==> src/rtl/pwm_multi_channel.sv <==
// pwm_multi_channel: shared-counter PWM with edge/centre alignment and period-boundary double buffering.
// Optional PWM_POLARITY_EN adds a per-channel output polarity input.
module pwm_multi_channel #(
  parameter int WIDTH = 8,
  parameter int CHANNELS = 4
) (
  input  logic                      clk,
  input  logic                      reset_n,
  input  logic                      enable,
  input  logic                      update,
  input  logic [WIDTH-1:0]          period,
  input  logic [CHANNELS*WIDTH-1:0] duty,
  input  logic                      center_mode,
`ifdef PWM_POLARITY_EN
  input  logic [CHANNELS-1:0]       polarity,
`endif
  output logic [CHANNELS-1:0]       pwm_out,
  output logic                      period_start
);
  logic [WIDTH-1:0] cnt, cnt_nxt, a_per, p_per, n_per;
  logic [CHANNELS*WIDTH-1:0] a_duty, p_duty, n_duty, eff_duty;
  logic a_mode, p_mode, n_mode, pv, down, run, wrap, bnd, turn;
  logic [CHANNELS-1:0] cmp, pol;
`ifdef PWM_POLARITY_EN
  assign pol = polarity;
`else
  assign pol = '0;
`endif
  always_comb begin
    turn = a_mode && (down || cnt == a_per);
    wrap = a_mode ? (a_per == '0 || (cnt == WIDTH'(1) && turn)) : cnt == a_per;
    // disabled cycles count as transfer points so pending values apply immediately
    bnd = !enable || !run || wrap;
    n_per = update ? period : pv ? p_per : a_per;
    n_duty = update ? duty : pv ? p_duty : a_duty;
    n_mode = update ? center_mode : pv ? p_mode : a_mode;
    cnt_nxt = (!run || wrap) ? '0 : turn ? cnt - WIDTH'(1) : cnt + WIDTH'(1);
    eff_duty = bnd ? n_duty : a_duty;
    cmp = '0;
    for (int i = 0; i < CHANNELS; i++)
      cmp[i] = cnt_nxt < eff_duty[i*WIDTH +: WIDTH];
  end
  always_ff @(posedge clk or negedge reset_n) begin
    if (!reset_n) begin
      cnt <= '0;
      down <= 1'b0;
      run <= 1'b0;
      pv <= 1'b0;
      a_per <= '1;
      a_duty <= '0;
      a_mode <= 1'b0;
      p_per <= '0;
      p_duty <= '0;
      p_mode <= 1'b0;
      pwm_out <= '0;
      period_start <= 1'b0;
    end else begin
      if (bnd) begin
        a_per <= n_per;
        a_duty <= n_duty;
        a_mode <= n_mode;
        pv <= 1'b0;
      end else if (update) begin
        p_per <= period;
        p_duty <= duty;
        p_mode <= center_mode;
        pv <= 1'b1;
      end
      if (!enable) begin
        cnt <= '0;
        down <= 1'b0;
        run <= 1'b0;
        pwm_out <= pol;
        period_start <= 1'b0;
      end else begin
        run <= 1'b1;
        cnt <= cnt_nxt;
        down <= !bnd && turn;
        pwm_out <= cmp ^ pol;
        period_start <= bnd;
      end
    end
  end
endmodule
==> config.mk <==
export PLATFORM = ihp-sg13g2
export DESIGN_NAME = pwm_multi_channel
export DESIGN_NICKNAME = d
export VERILOG_FILES = /design/src/rtl/pwm_multi_channel.sv
export SDC_FILE = /design/constraint.sdc
export NUM_CORES = 1
export LEC_CHECK = 0
export BUFFER_PORTS_ARGS = -buffer_cell sg13g2_buf_4
export CAP_MARGIN = 30
export CORE_ASPECT_RATIO = 1.2
export CORE_MARGIN = 17
export CORE_UTILIZATION = 45
export DETAILED_ROUTE_END_ITERATION = 10
export MAX_ROUTING_LAYER = Metal4
export PLACE_DENSITY_LB_ADDON = 0.2
export SLEW_MARGIN = 20
export SYNTH_ARGS = -nofsm -noshare
export SYNTH_HDL_FRONTEND = slang
export SYNTH_SLANG_ARGS = --single-unit
==> constraint.sdc <==
create_clock -name clk -period 2.2 [get_ports clk]
set_input_delay 0.22 -clock clk [delete_from_list [all_inputs] [get_ports clk]]
set_output_delay 0.22 -clock clk [all_outputs]
set_load 0.01 [all_outputs]
# After elaboration in Yosys (flattened, before gate mapping)

Cells that the tools add are included.

Bits in registers: 98
Bits of input ports: 45
Logic and storage cells: 54

Add/sub/neg operators: 2
Magnitude comparators: 4
Equality and inequality tests: 2
Mux-type cells: 17
Bitwise operators: 1
Reductions and logical operators: 16

Operator list:

| cell                  | count |
|---|---|
| $mux W32              | 3 |
| $mux W8               | 5 |
| $lt A8 B8 Y1          | 4 |
| $add A8 B1 Y8 const B | 1 |
| $eq A8 B1 Y1 const B  | 1 |
| $eq A8 B8 Y1          | 1 |
| $logic_not A8 Y1      | 1 |
| $mux W1               | 8 |
| $sub A8 B1 Y8 const B | 1 |
| $logic_or A1 B1 Y1    | 5 |
| $mux W4               | 1 |
| $reduce_and A2 Y1     | 2 |
| $reduce_bool A2 Y1    | 2 |
| $logic_and A1 B1 Y1   | 3 |
| $logic_not A1 Y1      | 3 |
| $not A1 Y1            | 1 |

# Logic depth before layout (Yosys ltp)

Gate-level depths: netlist of run 1.

Depth in word-level cells: 10
Mapped depth: 16

# Worst setup path before layout of run 1

Ideal clock, no wire load.

Kind: reg2reg
Start point: register cnt[5]
End point: register pwm_out[0]
Data arrival time: 1870 ps
Required time: 2083 ps
Slack: 213 ps
Stages on the path, launching flop included: 15
Buffers on the path: 3
Period minus slack after synthesis: 1987 ps
Path through: dfrbpq_1 -> buf_8 -> xnor2_1 -> nor4_2 -> a21o_1 -> buf_8 -> and4_1 -> a21oi_1 -> mux2_1 -> buf_4 -> a221oi_1 -> or4_1 -> a221oi_1 -> o21ai_1 -> and2_1

Longest elaborated chain between the ends: 10

RTL lines:

| item                                                  | RTL line | source |
|---|---|---|
| start, declared                                       | 20       | `logic [WIDTH-1:0] cnt, cnt_nxt, a_per, p_per, n_per;` |
| start signal, assigned                                | 77       | `cnt <= cnt_nxt;` |
| branches (longest 8 deep; another with $add A8 B1 Y8) | -        |  |
| $lt A8 B8 Y1 (*)                                      | 41       | `cmp[i] = cnt_nxt < eff_duty[i*WIDTH +: WIDTH];` |
| $mux W4 (*)                                           | 69       | `if (!enable) begin` |
| end signal, assigned                                  | 73       | `pwm_out <= pol;` |
| end signal, assigned                                  | 79       | `pwm_out <= cmp ^ pol;` |
| end, declared                                         | 17       | `output logic [CHANNELS-1:0] pwm_out,` |

Every way passes the cells marked *.
A chain may end at the register's enable or synchronous reset.

# Final worst setup path of run 1

Start point: register a_per[3]
End point: register pwm_out[1]

Longest elaborated chain between the ends: 10

RTL lines:

| item                   | RTL line | source |
|---|---|---|
| start, declared        | 20       |  |
| start signal, assigned | 59       | `a_per <= n_per;` |
| $eq A8 B8 Y1           | 30, 31   |  |
| $logic_or A1 B1 Y1     | 30       | `turn = a_mode && (down \|\| cnt == a_per);` |
| $logic_and A1 B1 Y1    | 30       |  |
| $logic_and A1 B1 Y1    | 31       | `wrap = a_mode ? (a_per == '0 \|\| (cnt == WIDTH'(1) && turn)) : cnt == a_per;` |
| $logic_or A1 B1 Y1     | 31       |  |
| $mux W1 (*)            | 31       |  |
| $logic_or A1 B1 Y1 (*) | 33       | `bnd = !enable \|\| !run \|\| wrap;` |
| $mux W32 (*)           | 38       | `eff_duty = bnd ? n_duty : a_duty;` |
| named net eff_duty[10] | 21       | `logic [CHANNELS*WIDTH-1:0] a_duty, p_duty, n_duty, eff_duty;` |
| $lt A8 B8 Y1 (*)       | 41       |  |
| $mux W4 (*)            | 69       |  |

Mark *: on every way through the listed nets, which the timed path passes. The rest lies on a longest branch.

==> results of run 1 <==
==> synth_stat cells <==
master    instances  share of area (%)
dfrbpq_1         98                 49
mux2_1           48                8.8
o21ai_1          48                4.4
a22oi_1          44                4.8
inv_1            42                2.3
nand2_1          41                3.0
nor2_1           35                2.6
and2_1           28                2.6
buf_1            25                1.8
a21oi_1          24                2.2
nand3_1          22                2.0
a221oi_1         21                3.1
xnor2_1          11                1.6
a21o_1            9                1.2
nand2b_1          9               0.83
buf_4             8                1.2
nor3_1            8               0.73
buf_8             7                1.7
or2_1             7               0.64
or3_1             7               0.90
or4_1             7                1.0
buf_2             6               0.55
and3_1            5               0.64
nor2b_1           5               0.46
and4_1            4               0.59
nor4_1            3               0.33
nor4_2            3               0.66
nand4_1           2               0.22
a21oi_2           1               0.15
nand2_2           1               0.11
nor2_2            1               0.11
xor2_1            1               0.15
==> through the flow <==
| step | area [um^2] | instances |
|---|---|---|
| finish | 12000 | 742 |
| global route | 12000 | 742 |
| CTS | 11700 | 714 |
| detailed placement | 10800 | 680 |
| global placement | 10800 | 680 |
| floorplan | 9880 | 581 |
==> registers in the layout (all words and copies together) (netlist names) <==
name          cells
down              1
p_mode            1
run               1
cnt               8
a_mode            1
pv                1
a_duty           32
pwm_out           4
a_per             8
p_duty           32
p_per             8
period_start      1
==> power groups by stage <==
stage	Sequential (W)	Combinational (W)	Clock (W)
2_1_floorplan	0.00300	0.000575	0
3_3_place_gp	0.00305	0.000810	0
3_5_place_dp	0.00305	0.000827	0
4_1_cts	0.00303	0.000842	0.00169
5_1_grt	0.00307	0.000980	0.00176
6_report	0.00304	0.000886	0.00167
==> timing repair <==
item,in CTS,in global routing
resized for setup,6,21
gates cloned,0,0
endpoints found under the setup margin,4,5
pin swaps,3,33
setup buffers,3,29
==> layer usage <==
layer,GRT usage (%),vias up,routed length [um]
Metal5,-,-,0
Metal4,0,0,763
Metal3,11.9,128,8390
Metal1,-,2448,-
Metal2,23.0,2286,11400
==> worst reg2reg max path, stage by stage, from the launching register on <==
cell,delay (ps)
dfrbpq_2,200
xnor2_1,110
nor4_2,190
a221oi_1,190
or2_2,210
buf_4,90
o21ai_1,130
nand2_2,80
a221oi_1,220
buf_1,130
o21ai_1,60
and3_1,90
a221oi_1,190
o21ai_1,80
==> logic make-up after synthesis <==
kind of cell    synth area share (%)
simple gates                    17.4
buf+inv                         7.55
compound gates                  15.8
xor+xnor                        1.76
mux                             8.82
flops                           48.6
==> worst max path at each step <==
| stage | start | end | slack, ps | depth (start not counted) |
|---|---|---|---|---|
| 6_report | a_per[3]$_DFFE_PN1P_ | pwm_out[1]$_DFF_PN0_ | 80 | 13 |
| 5_1_grt | a_per[3]$_DFFE_PN1P_ | pwm_out[3]$_DFF_PN0_ | -90 | 14 |
| 4_1_cts | a_per[0]$_DFFE_PN1P_ | pwm_out[3]$_DFF_PN0_ | 4 | 13 |
| 3_5_place_dp | a_per[3]$_DFFE_PN1P_ | pwm_out[3]$_DFF_PN0_ | -90 | 13 |
| 3_3_place_gp | a_per[3]$_DFFE_PN1P_ | pwm_out[3]$_DFF_PN0_ | -20 | 13 |
| 2_1_floorplan | cnt[5]$_DFF_PN0_ | pwm_out[0]$_DFF_PN0_ | 210 | 14 |
==> layout make-up <==
cell class | count | area share [%]
Multi-Input combinational cell | 395 | 36.7
Inverter | 42 | 1.91
Clock buffer | 17 | 6.26
Clock inverter | 14 | 0.637
Sequential cell | 98 | 40.2
Timing Repair Buffer | 176 | 14.3
==> Flow_metrics.wiki, run 1 <==
{| class="wikitable"
! Metric !! Value
|-
| Result of the run || finished with violations
|-
| Violated checks || max-fanout violations
|-
| Tightest Pin Transition || 287 ps
|-
| Antenna Nets Post-Route || 0
|-
| Clock network fraction of design power || 29.8%
|-
| P per Cell Area || 467 mW/mm^2
|-
| Critical Path AT || 2290 ps
|-
| First drt pass iteration count || 5
|-
| Total power after layout || 0.00559 W
|-
| Reg-to-reg endpoint || pwm_out[1]$_DFF_PN0_
|-
| CORE AREA || 0.0214 mm^2
|-
| Clk pin slew, worst setup/hold paths || 30 ps
|-
| Hold Worst Slack || 110 ps
|-
| HPWL after detailed placement || 15,800 um
|-
| Final routed wire length divided by cell count || 27.7 um
|-
| Seq. cell area || 0.00481 mm^2
|-
| Num ports || 50
|-
| DR DRC count || 0
|-
| Combinational power share || 15.9%
|-
| Count of H-tree levels built during CTS || 4
|-
| Number of fill cells in the layout || 1,156
|-
| Maximum clock skew at final layout || 15.0 ps
|-
| Maximum frequency from static timing analysis || 473 MHz
|-
| Min-Delay Path Depth || 2
|-
| Inserted tap cell count || 0
|-
| Worst R2R Start || a_per[3]$_DFFE_PN1P_
|-
| Number of pins with negative max-slew slack in the final report || 0
|-
| Share of final-layout standard cells stronger than drive strength 1 || 15.8%
|-
| Total via count after detailed routing || 4,862
|-
| Min setup slack post-route || 83.7 ps
|-
| Max-fanout violation count || 1
|-
| Total setup violations reported at the end of the flow || 0
|-
| Initial antenna violation count || 0
|-
| Area of the die || 0.0332 mm^2
|-
| Class of the most critical setup path || reg2reg
|-
| Worst-case hold path end point || p_per[0]$_DFFE_PN0P_
|-
| Cell type of the slowest stage on the worst timing path || a221oi_1
|-
| Sequential power share || 54.3%
|-
| Area of the multi-input gates || 0.00439 mm^2
|-
| Max-cap viol count || 0
|-
| Count of input and output buffers || 49
|-
| Final net count || 775
|-
| Flip-flop and latch count after synthesis || 98
|-
| Final total negative setup slack || 0 ps
|-
| Cell family with most CP delay || compound AO/OA/AOI/OAI gates
|-
| Avg Inst Size Synth || 17.0 um^2
|-
| Post-route core utilization || 55.9%
|-
| Most common cell after layout, fill and taps aside || buf_1
|-
| Largest net degree at the start of global routing || 17
|-
| Mapped cell area || 0.00988 mm^2
|-
| Highest-count cells in the layout ignoring fill and taps || 99 x buf_1, 92 x dfrbpq_1, 56 x inv_1, 52 x buf_4, 48 x o21ai_1
|-
| Required time worst endpoint || 2370 ps
|-
| Category of the worst setup path capture point || flip-flop
|-
| Iteration-0 DRC count of the detailed router || 308
|-
| Diode count || 0
|-
| Type of origin of the critical path || flip-flop
|-
| Total internal power || 0.00444 W
|-
| Worst vdd ir || 0.0115 V
|-
| Share of the clock period used by the worst path || 96.2%
|-
| Gate count after technology mapping || 581
|-
| Setup slack of the worst register-to-register path || 80 ps
|-
| Worst hold start || period[0]
|-
| Count of hold buffers inserted by post-cts repair || 0
|-
| Overall overflow remaining after global route || 0
|-
| Worst slew margin relative to its limit || 88.5%
|-
| Synthesis warning total || 1
|-
| Global-route wire length before repair || 32,300 um
|-
| Routability congestion estimate || 0.574
|-
| Die width || 169 um
|-
| Die H || 196 um
|-
| Unrepaired setup endpoints after global routing || true
|-
| Register area share after synthesis || 48.6%
|-
| Total routed wirelength || 20,500 um
|-
| Worst Path Max Fanout || 4
|-
| Worst stage delay on the critical path || 220 ps
|-
| Vias in the first global route || 4,848
|-
| Buffer cell driving the clock tree root || buf_8
|-
| Clk sinks || 98
|-
| Switching share of power || 20.6%
|-
| Maximum buffer depth of the clock tree || 2
|-
| Final hold vios || 0
|-
| Synthesized Nets || 626
|-
| Length in cells of the worst reg-to-reg path || 13
|-
| TritonCTS clock tree || built
|-
| FP Rows || 42
|-
| Leakage power summed over all cells || 669 nW
|-
| Num CTS Buffers || 17
|-
| Distinct cells, synth || 32
|-
| Pre-CTS setup slack || -87.9 ps
|-
| Global-route usage over all layers || 11.6%
|-
| Worst hold path type || in2reg
|-
| Cell Chain, Critical Path || xnor2_1, nor4_2, a221oi_1, or2_2, buf_4, o21ai_1, nand2_2, a221oi_1, buf_1, o21ai_1, and3_1, a221oi_1, o21ai_1
|-
| Final min period || 2120 ps
|-
| Net Switching || 0.00115 W
|-
| Via density per instance || 6.55
|-
| Signed area change from the synthesized netlist to the final layout || 21.2%
|-
| Buf+Inv Stages, Crit Path || 2
|-
| Initial Utilization || 46.1%
|-
| Worst-skew pair later-pin latency || 310 ps
|}
Power figures use the tool's default switching activity.
==> run 2, diff against run 1 <==
--- a/config.mk
+++ b/config.mk
@@ -11,8 +11,9 @@
 export CORE_MARGIN = 17
 export CORE_UTILIZATION = 45
 export DETAILED_ROUTE_END_ITERATION = 10
+export GPL_TIMING_DRIVEN = 0
 export MAX_ROUTING_LAYER = Metal4
-export PLACE_DENSITY_LB_ADDON = 0.2
+export SETUP_SLACK_MARGIN = 0.05
 export SLEW_MARGIN = 20
 export SYNTH_ARGS = -nofsm -noshare
 export SYNTH_HDL_FRONTEND = slang
==> run 2 against run 1 <==
Largest cell class unchanged. Die area unchanged. Combinational power up 23%. Highest routed layer unchanged. Design area up 8.2%. Final cell count up 4.9%. The run ends with max-fanout violations, negative setup slack unresolved. Utilization up 4.6 points. Clock-buffer cell count unchanged. Critical endpoint unchanged. Flip-flop and latch count unchanged. Sequential power about the same.
==> Flow_metrics.wiki, run 2 (same netlist as run 1, synthesis figures left out) <==
{| class="wikitable"
! Metric !! Value
|-
| Worst-case hold path end point || run$_DFF_PN0_ (was p_per[0]$_DFFE_PN0P_)
|-
| Num ports || 50 (unchanged)
|-
| Worst vdd ir || 0.0136 V (was 0.0115 V)
|-
| Worst R2R Start || cnt[3]$_DFF_PN0_ (was a_per[3]$_DFFE_PN1P_)
|-
| Unrepaired setup endpoints after global routing || true (unchanged)
|-
| Final routed wire length divided by cell count || 31.4 um (was 27.7 um)
|-
| Reg-to-reg endpoint || pwm_out[1]$_DFF_PN0_ (unchanged)
|-
| Global-route wire length before repair || 37,100 um (was 32,300 um)
|-
| DR DRC count || 0 (unchanged)
|-
| Clk sinks || 98 (unchanged)
|-
| Tightest Pin Transition || 419 ps (was 287 ps)
|-
| Worst Path Max Fanout || 6 (was 4)
|-
| Die width || 169 um (unchanged)
|-
| Initial antenna violation count || 0 (unchanged)
|-
| Overall overflow remaining after global route || 0 (unchanged)
|-
| TritonCTS clock tree || built (unchanged)
|-
| Total routed wirelength || 24,400 um (was 20,500 um)
|-
| Clk pin slew, worst setup/hold paths || 30 ps (about the same)
|-
| Iteration-0 DRC count of the detailed router || 440 (was 308)
|-
| Routability congestion estimate || 0.581 (was 0.574)
|-
| Final min period || 2270 ps (was 2120 ps)
|-
| Pre-CTS setup slack || -823 ps (was -87.9 ps)
|-
| Die H || 196 um (unchanged)
|-
| Maximum buffer depth of the clock tree || 2 (unchanged)
|-
| Total power after layout || 0.00581 W (was 0.00559 W)
|-
| P per Cell Area || 448 mW/mm^2 (was 467 mW/mm^2)
|-
| Leakage power summed over all cells || 637 nW (was 669 nW)
|-
| Antenna Nets Post-Route || 0 (unchanged)
|-
| HPWL after detailed placement || 17,800 um (was 15,800 um)
|-
| Required time worst endpoint || 2360 ps (was 2370 ps)
|-
| Maximum frequency from static timing analysis || 441 MHz (was 473 MHz)
|-
| Class of the most critical setup path || reg2reg (unchanged)
|-
| Largest net degree at the start of global routing || 17 (unchanged)
|-
| Critical Path AT || 2430 ps (was 2290 ps)
|-
| Total via count after detailed routing || 5,206 (was 4,862)
|-
| Count of hold buffers inserted by post-cts repair || 0 (unchanged)
|-
| Max-fanout violation count || 1 (unchanged)
|-
| Hold Worst Slack || 32.4 ps (was 110 ps)
|-
| Sequential power share || 52.2% (was 54.3%)
|-
| Highest-count cells in the layout ignoring fill and taps || 97 x buf_1, 88 x dfrbpq_1, 58 x buf_4, 55 x inv_1 (was 99 x buf_1, 92 x dfrbpq_1, 56 x inv_1, 52 x buf_4, 48 x o21ai_1)
|-
| Count of input and output buffers || 48 (was 49)
|-
| Min setup slack post-route || -68.0 ps (was 83.7 ps)
|-
| Combinational power share || 18.8% (was 15.9%)
|-
| Share of the clock period used by the worst path || 103% (was 96.2%)
|-
| Vias in the first global route || 5,246 (was 4,848)
|-
| Cell Count Post-Placement || 679 (was 680)
|-
| Type of origin of the critical path || flip-flop (unchanged)
|-
| Most common cell after layout, fill and taps aside || buf_1 (unchanged)
|-
| Global-route usage over all layers || 13.8% (was 11.6%)
|-
| Buffer cell driving the clock tree root || buf_8 (unchanged)
|-
| Final net count || 811 (was 775)
|-
| Dpl cell area || 0.0109 mm^2 (was 0.0108 mm^2)
|-
| Switching share of power || 21.5% (was 20.6%)
|-
| Worst hold start || enable (was period[0])
|-
| Post-route insts no fill || 778 (was 742)
|-
| Net Switching || 0.00125 W (was 0.00115 W)
|-
| Total internal power || 0.00456 W (was 0.00444 W)
|-
| Share of final-layout standard cells stronger than drive strength 1 || 21.0% (was 15.8%)
|-
| Length in cells of the worst reg-to-reg path || 16 (was 13)
|-
| Final hold vios || 0 (unchanged)
|-
| Number of pins with negative max-slew slack in the final report || 0 (unchanged)
|-
| Number of fill cells in the layout || 1,094 (was 1,156)
|-
| Worst-skew pair later-pin latency || 300 ps (was 310 ps)
|-
| Count of H-tree levels built during CTS || 4 (unchanged)
|-
| Via density per instance || 6.69 (was 6.55)
|-
| Worst hold path type || in2reg (unchanged)
|-
| Maximum clock skew at final layout || 14.8 ps (was 15.0 ps)
|-
| Worst slew margin relative to its limit || 83.3% (was 88.5%)
|-
| Max-cap viol count || 0 (unchanged)
|-
| Diode count || 0 (unchanged)
|-
| Total setup violations reported at the end of the flow || 4 (was 0)
|-
| Inserted tap cell count || 0 (unchanged)
|-
| Setup slack of the worst register-to-register path || -70 ps (was 80 ps)
|-
| Category of the worst setup path capture point || flip-flop (unchanged)
|-
| First drt pass iteration count || 4 (was 5)
|-
| Result of the run || finished with violations (unchanged)
|-
| Area of the die || 0.0332 mm^2 (unchanged)
|-
| CORE AREA || 0.0214 mm^2 (unchanged)
|-
| Num CTS Buffers || 17 (unchanged)
|-
| Signed area change from the synthesized netlist to the final layout || 31.1% (was 21.2%)
|-
| Initial Utilization || 46.1% (unchanged)
|-
| FP Rows || 42 (unchanged)
|-
| Clock network fraction of design power || 28.9% (was 29.8%)
|-
| Post-route cell area || 0.0130 mm^2 (was 0.0120 mm^2)
|-
| Violated checks || max-fanout violations, negative setup slack (was max-fanout violations)
|-
| Registers with the highest flip-flop counts || a_duty (32), p_duty (32) (unchanged)
|-
| Min-Delay Path Depth || 1 (was 2)
|}
==> run 2: cell types whose count changed in the layout (fill, tap and decap cells not counted), sizes merged <==
cell / previous run / this run
buf: 193 / 229
==> run 2: critical path, stage by stage, from the launching register on <==
cell	delay, ps
dfrbpq_2	190
buf_8	80
xnor2_1	100
nor4_2	60
a221oi_1	250
buf_4	170
buf_2	80
nor2_2	60
buf_2	90
buf_8	80
o21ai_1	100
nand2_2	110
a221oi_1	230
a21o_1	130
nand3_1	70
a221oi_1	240
o21ai_1	110
==> run 2: per-layer routing <==
metal   wire, um  part of all wire [%]  vias up  track usage [%]
Metal5         0                     0        -                -
Metal4      1920                   7.9        0            0.511
Metal3      9890                    41      258             14.6
Metal2     12600                    52     2431             26.0
Metal1         -                     -     2517                -
==> run 2: final cells by class <==
| type | instances | area, um^2 | share of cell area, % |
|---|---|---|---|
| Sequential cell | 98 | 4820 | 37.2 |
| Multi-Input combinational cell | 395 | 4410 | 34.0 |
| Timing Repair Buffer | 167 | 2010 | 15.5 |
| Clock buffer | 17 | 749 | 5.79 |
| Buffer | 45 | 660 | 5.10 |
| Inverter | 42 | 230 | 1.78 |
| Clock inverter | 14 | 76.2 | 0.588 |
==> run 2: worst max-delay path by stage <==
stage | start | endpoint | cells after the start
floorplan | cnt[5]$_DFF_PN0_ | pwm_out[0]$_DFF_PN0_ | 14
CTS | cnt[6]$_DFF_PN0_ | pwm_out[3]$_DFF_PN0_ | 19
detailed placement | cnt[0]$_DFF_PN0_ | p_duty[16]$_DFFE_PN0P_ | 14
global route | cnt[5]$_DFF_PN0_ | pwm_out[0]$_DFF_PN0_ | 17
finish | cnt[3]$_DFF_PN0_ | pwm_out[1]$_DFF_PN0_ | 16
global placement | cnt[5]$_DFF_PN0_ | pwm_out[3]$_DFF_PN0_ | 12
==> run 2: metrics by stage <==
stage          TNS [ps]  util [%]
2_1_floorplan         0         -
3_3_place_gp       -916      49.4
3_5_place_dp     -30800      51.1
4_1_cts           -22.5      58.6
5_1_grt            -666      60.5
6_report           -181      60.5
==> run 2: timing repair <==
action,CTS,global route
cloned,0,0
pin swaps,32,28
resized for setup,75,33
setup buffers,46,23
setup endpoints to repair,77,46
==> run 2: power groups by stage <==
stage / sequential (W) / combinational (W) / clock [W]
detailed placement: 0.00304 / 0.000861 / 0
CTS: 0.00303 / 0.00101 / 0.00169
global placement: 0.00303 / 0.000794 / 0
floorplan: 0.00300 / 0.000575 / 0
finish: 0.00303 / 0.00109 / 0.00168
global route: 0.00306 / 0.00119 / 0.00176
==> run 3, diff against run 2 <==
--- a/config.mk
+++ b/config.mk
@@ -13,6 +13,7 @@
 export DETAILED_ROUTE_END_ITERATION = 10
 export GPL_TIMING_DRIVEN = 0
 export MAX_ROUTING_LAYER = Metal4
+export PLACE_DENSITY = 0.67
 export SETUP_SLACK_MARGIN = 0.05
 export SLEW_MARGIN = 20
 export SYNTH_ARGS = -nofsm -noshare
==> constraint.sdc (replaced) <==
create_clock -name clk -period 1.9 [get_ports clk]
set_input_delay 0.19 -clock clk [delete_from_list [all_inputs] [get_ports clk]]
set_output_delay 0.19 -clock clk [all_outputs]
set_load 0.01 [all_outputs]
==> run 3 against run 2 <==
The run still ends with max-fanout violations, negative setup slack unresolved. Flip-flop and latch count is the same. Sequential share of layout area shrank 2.4 points. Utilization increased by 4.1 points. Sequential power up 16%. Total power rose by 20%.
==> Flow_metrics.wiki, run 3 (same netlist as run 1, synthesis figures left out) <==
{| class="wikitable"
! Metric !! Value
|-
| Die H || 196 um (unchanged)
|-
| Sequential power share || 50.5% (was 52.2%)
|-
| Net Switching || 0.00151 W (was 0.00125 W)
|-
| Initial antenna violation count || 0 (unchanged)
|-
| DR DRC count || 0 (unchanged)
|-
| Reg-to-reg endpoint || pwm_out[1]$_DFF_PN0_ (unchanged)
|-
| Num ports || 50 (unchanged)
|-
| Max-fanout violation count || 1 (unchanged)
|-
| Via density per instance || 7.02 (was 6.69)
|-
| Signed area change from the synthesized netlist to the final layout || 40.1% (was 31.1%)
|-
| Highest-count cells in the layout ignoring fill and taps || 96 x buf_1, 92 x dfrbpq_1, 54 x buf_4, 52 x inv_1, 48 x o21ai_1 (was 97 x buf_1, 88 x dfrbpq_1, 58 x buf_4, 55 x inv_1)
|-
| Inserted tap cell count || 0 (unchanged)
|-
| Clk pin slew, worst setup/hold paths || 30 ps (about the same)
|-
| Leakage power summed over all cells || 622 nW (was 637 nW)
|-
| Setup slack of the worst register-to-register path || -470 ps (was -70 ps)
|-
| CORE AREA || 0.0214 mm^2 (unchanged)
|-
| Antenna Nets Post-Route || 0 (unchanged)
|-
| Number of pins with negative max-slew slack in the final report || 0 (unchanged)
|-
| Diode count || 0 (unchanged)
|-
| Num CTS Buffers || 17 (unchanged)
|-
| Worst hold start || duty[9] (was enable)
|-
| Combinational power share || 21.7% (was 18.8%)
|-
| Worst hold path type || in2reg (unchanged)
|-
| Worst-skew pair later-pin latency || 310 ps (was 300 ps)
|-
| Min-Delay Path Depth || 2 (was 1)
|-
| Global-route usage over all layers || 14.7% (was 13.8%)
|-
| Clock network fraction of design power || 27.8% (was 28.9%)
|-
| Global-route wire length before repair || 39,400 um (was 37,100 um)
|-
| Unrepaired setup endpoints after global routing || true (unchanged)
|-
| Required time worst endpoint || 2050 ps (was 2360 ps)
|-
| Min setup slack post-route || -465 ps (was -68.0 ps)
|-
| HPWL after detailed placement || 17,900 um (was 17,800 um)
|-
| FP Rows || 42 (unchanged)
|-
| Count of H-tree levels built during CTS || 4 (unchanged)
|-
| First drt pass iteration count || 5 (was 4)
|-
| Maximum buffer depth of the clock tree || 2 (unchanged)
|-
| Cell type of the slowest stage on the worst timing path || and4_1 (was a221oi_1)
|-
| Final hold vios || 0 (unchanged)
|-
| Worst slew margin relative to its limit || 86.4% (was 83.3%)
|-
| Maximum frequency from static timing analysis || 423 MHz (was 441 MHz)
|-
| Cell Count Post-Placement || 678 (was 679)
|-
| Iteration-0 DRC count of the detailed router || 602 (was 440)
|-
| Category of the worst setup path capture point || flip-flop (unchanged)
|-
| Type of origin of the critical path || flip-flop (unchanged)
|-
| Switching share of power || 21.7% (was 21.5%)
|-
| Result of the run || finished with violations (unchanged)
|-
| Vias in the first global route || 5,309 (was 5,246)
|-
| Routability congestion estimate || 0.594 (was 0.581)
|-
| Initial Utilization || 46.1% (unchanged)
|-
| Worst stage delay on the critical path || 190 ps (was 250 ps)
|-
| Worst vdd ir || 0.00381 V (was 0.0136 V)
|-
| Final routed wire length divided by cell count || 33.7 um (was 31.4 um)
|-
| Worst-case hold path end point || p_duty[9]$_DFFE_PN0P_ (was run$_DFF_PN0_)
|-
| Final net count || 840 (was 811)
|-
| P per Cell Area || 503 mW/mm^2 (was 448 mW/mm^2)
|-
| Dominant cell type by count on the critical path || buf_16 (was a221oi_1)
|-
| Total setup violations reported at the end of the flow || 60 (was 4)
|-
| Overall overflow remaining after global route || 0 (unchanged)
|-
| Cell Chain, Critical Path || buf_8, buf_1, nor2_1, and4_1, nor4_2, buf_2, buf_1, nor2_2, buf_8, buf_16, buf_16, buf_16, nor2_1, a221oi_1, buf_2, nand3_1, a21o_1, nand3_1, a221oi_1, o21ai_1 (was buf_8, xnor2_1, nor4_2, a221oi_1, buf_4, buf_2, nor2_2, buf_2, buf_8, o21ai_1, nand2_2, a221oi_1, a21o_1, nand3_1, a221oi_1, o21ai_1)
|-
| Count of input and output buffers || 48 (unchanged)
|-
| Maximum clock skew at final layout || 11.0 ps (was 14.8 ps)
|-
| Critical Path AT || 2520 ps (was 2430 ps)
|-
| Share of final-layout standard cells stronger than drive strength 1 || 23.5% (was 21.0%)
|-
| Final total negative setup slack || -11,970 ps (was -181 ps)
|-
| Area of the die || 0.0332 mm^2 (unchanged)
|-
| Worst Path Max Fanout || 7 (was 6)
|-
| Buffer cell driving the clock tree root || buf_8 (unchanged)
|-
| Worst R2R Start || cnt[1]$_DFF_PN0_ (was cnt[3]$_DFF_PN0_)
|-
| Total internal power || 0.00546 W (was 0.00456 W)
|-
| Violated checks || max-fanout violations, negative setup slack (unchanged)
|-
| Die width || 169 um (unchanged)
|-
| Final min period || 2370 ps (was 2270 ps)
|-
| Length in cells of the worst reg-to-reg path || 20 (was 16)
|-
| Total via count after detailed routing || 5,666 (was 5,206)
|-
| Share of the clock period used by the worst path || 124% (was 103%)
|-
| Registers with the highest flip-flop counts || a_duty (32), p_duty (32) (unchanged)
|-
| Hold Worst Slack || 76.4 ps (was 32.4 ps)
|-
| Total routed wirelength || 27,200 um (was 24,400 um)
|-
| Largest net degree at the start of global routing || 17 (unchanged)
|-
| Clk sinks || 98 (unchanged)
|-
| Max-cap viol count || 0 (unchanged)
|-
| Class of the most critical setup path || reg2reg (unchanged)
|-
| Tightest Pin Transition || 341 ps (was 419 ps)
|-
| Post-route insts no fill || 807 (was 778)
|-
| Most common cell after layout, fill and taps aside || buf_1 (unchanged)
|-
| TritonCTS clock tree || built (unchanged)
|}
[run 3: cell count changes in the layout (fill, tap and decap cells not counted), moves of 2 or more]
cell	previous run	this run
buf_8	23	38
buf_16	24	36
buf_2	27	33
buf_4	58	54
dfrbpq_1	88	92
dfrbpq_2	10	6
inv_1	55	52
nor4_1	0	3
nor4_2	6	3
inv_4	0	2
[run 3: metrics by stage]
| stage | power, W | utilization [%] | setup slack, ps | cell area [um^2] |
|---|---|---|---|---|
| 2_1_floorplan | 0.00414 | - | 1.58 | 9890 |
| 3_3_place_gp | 0.00443 | 49.4 | -438 | 10600 |
| 3_5_place_dp | 0.00452 | 51.1 | -1040 | 10900 |
| 4_1_cts | 0.00679 | 62.6 | -366 | 13400 |
| 5_1_grt | 0.00719 | 64.6 | -606 | 13800 |
| 6_report | 0.00697 | 64.6 | -465 | 13800 |
[run 3: layer usage]
layer	vias to the layer above	global-route usage [%]	share of wire [%]	routed length (um)
Metal1	2579	-	-	-
Metal2	2660	28.6	51	13900
Metal3	427	14.0	38	10200
Metal4	0	1.66	11	3110
Metal5	-	-	0	0
[run 3: final cells by class]
class | instances | area, um^2
plain buffers | 43 | 726
clock buffers | 17 | 749
clock inverters | 14 | 76.2
fillers | 958 | 7570
inverters | 42 | 243
multi-input cells | 395 | 4380
flip-flops and latches | 98 | 4810
repair buffers | 198 | 2850
[run 3: critical path: cells and delay by family, from the launching register on]
family | cells | cell delay (ps)
buffers and inverters | 9 | 830
and+or+nand+nor | 7 | 680
AOI/OAI and AO/OA | 4 | 530
DFF | 1 | 180
[run 3: how the worst max path moves through the flow]
stage / start / to / slack (ps)
2_1_floorplan: cnt[3]$_DFF_PN0_ / pwm_out[2]$_DFF_PN0_ / 2
3_3_place_gp: cnt[0]$_DFF_PN0_ / pwm_out[3]$_DFF_PN0_ / -440
3_5_place_dp: cnt[0]$_DFF_PN0_ / p_duty[18]$_DFFE_PN0P_ / -1040
4_1_cts: cnt[6]$_DFF_PN0_ / pwm_out[3]$_DFF_PN0_ / -370
5_1_grt: cnt[1]$_DFF_PN0_ / pwm_out[1]$_DFF_PN0_ / -610
6_report: cnt[1]$_DFF_PN0_ / pwm_out[1]$_DFF_PN0_ / -470
[run 3: timing repair]
item,4_1_cts,5_1_grt
endpoints found under the setup margin,85,83
hold buffers,1,0
gates resized for setup,128,49
endpoints found under the hold margin,1,0
pin swaps,39,35
gates cloned,0,0
setup buffers,90,24
[run 3: power by group through the flow]
stage | sequential, W | clock [W] | combinational, W
after floorplan | 0.00347 | 0 | 0.000667
after global placement | 0.00351 | 0 | 0.000924
after detailed placement | 0.00352 | 0 | 0.000993
after CTS | 0.00350 | 0.00195 | 0.00133
after global routing | 0.00354 | 0.00204 | 0.00161
final | 0.00352 | 0.00194 | 0.00151
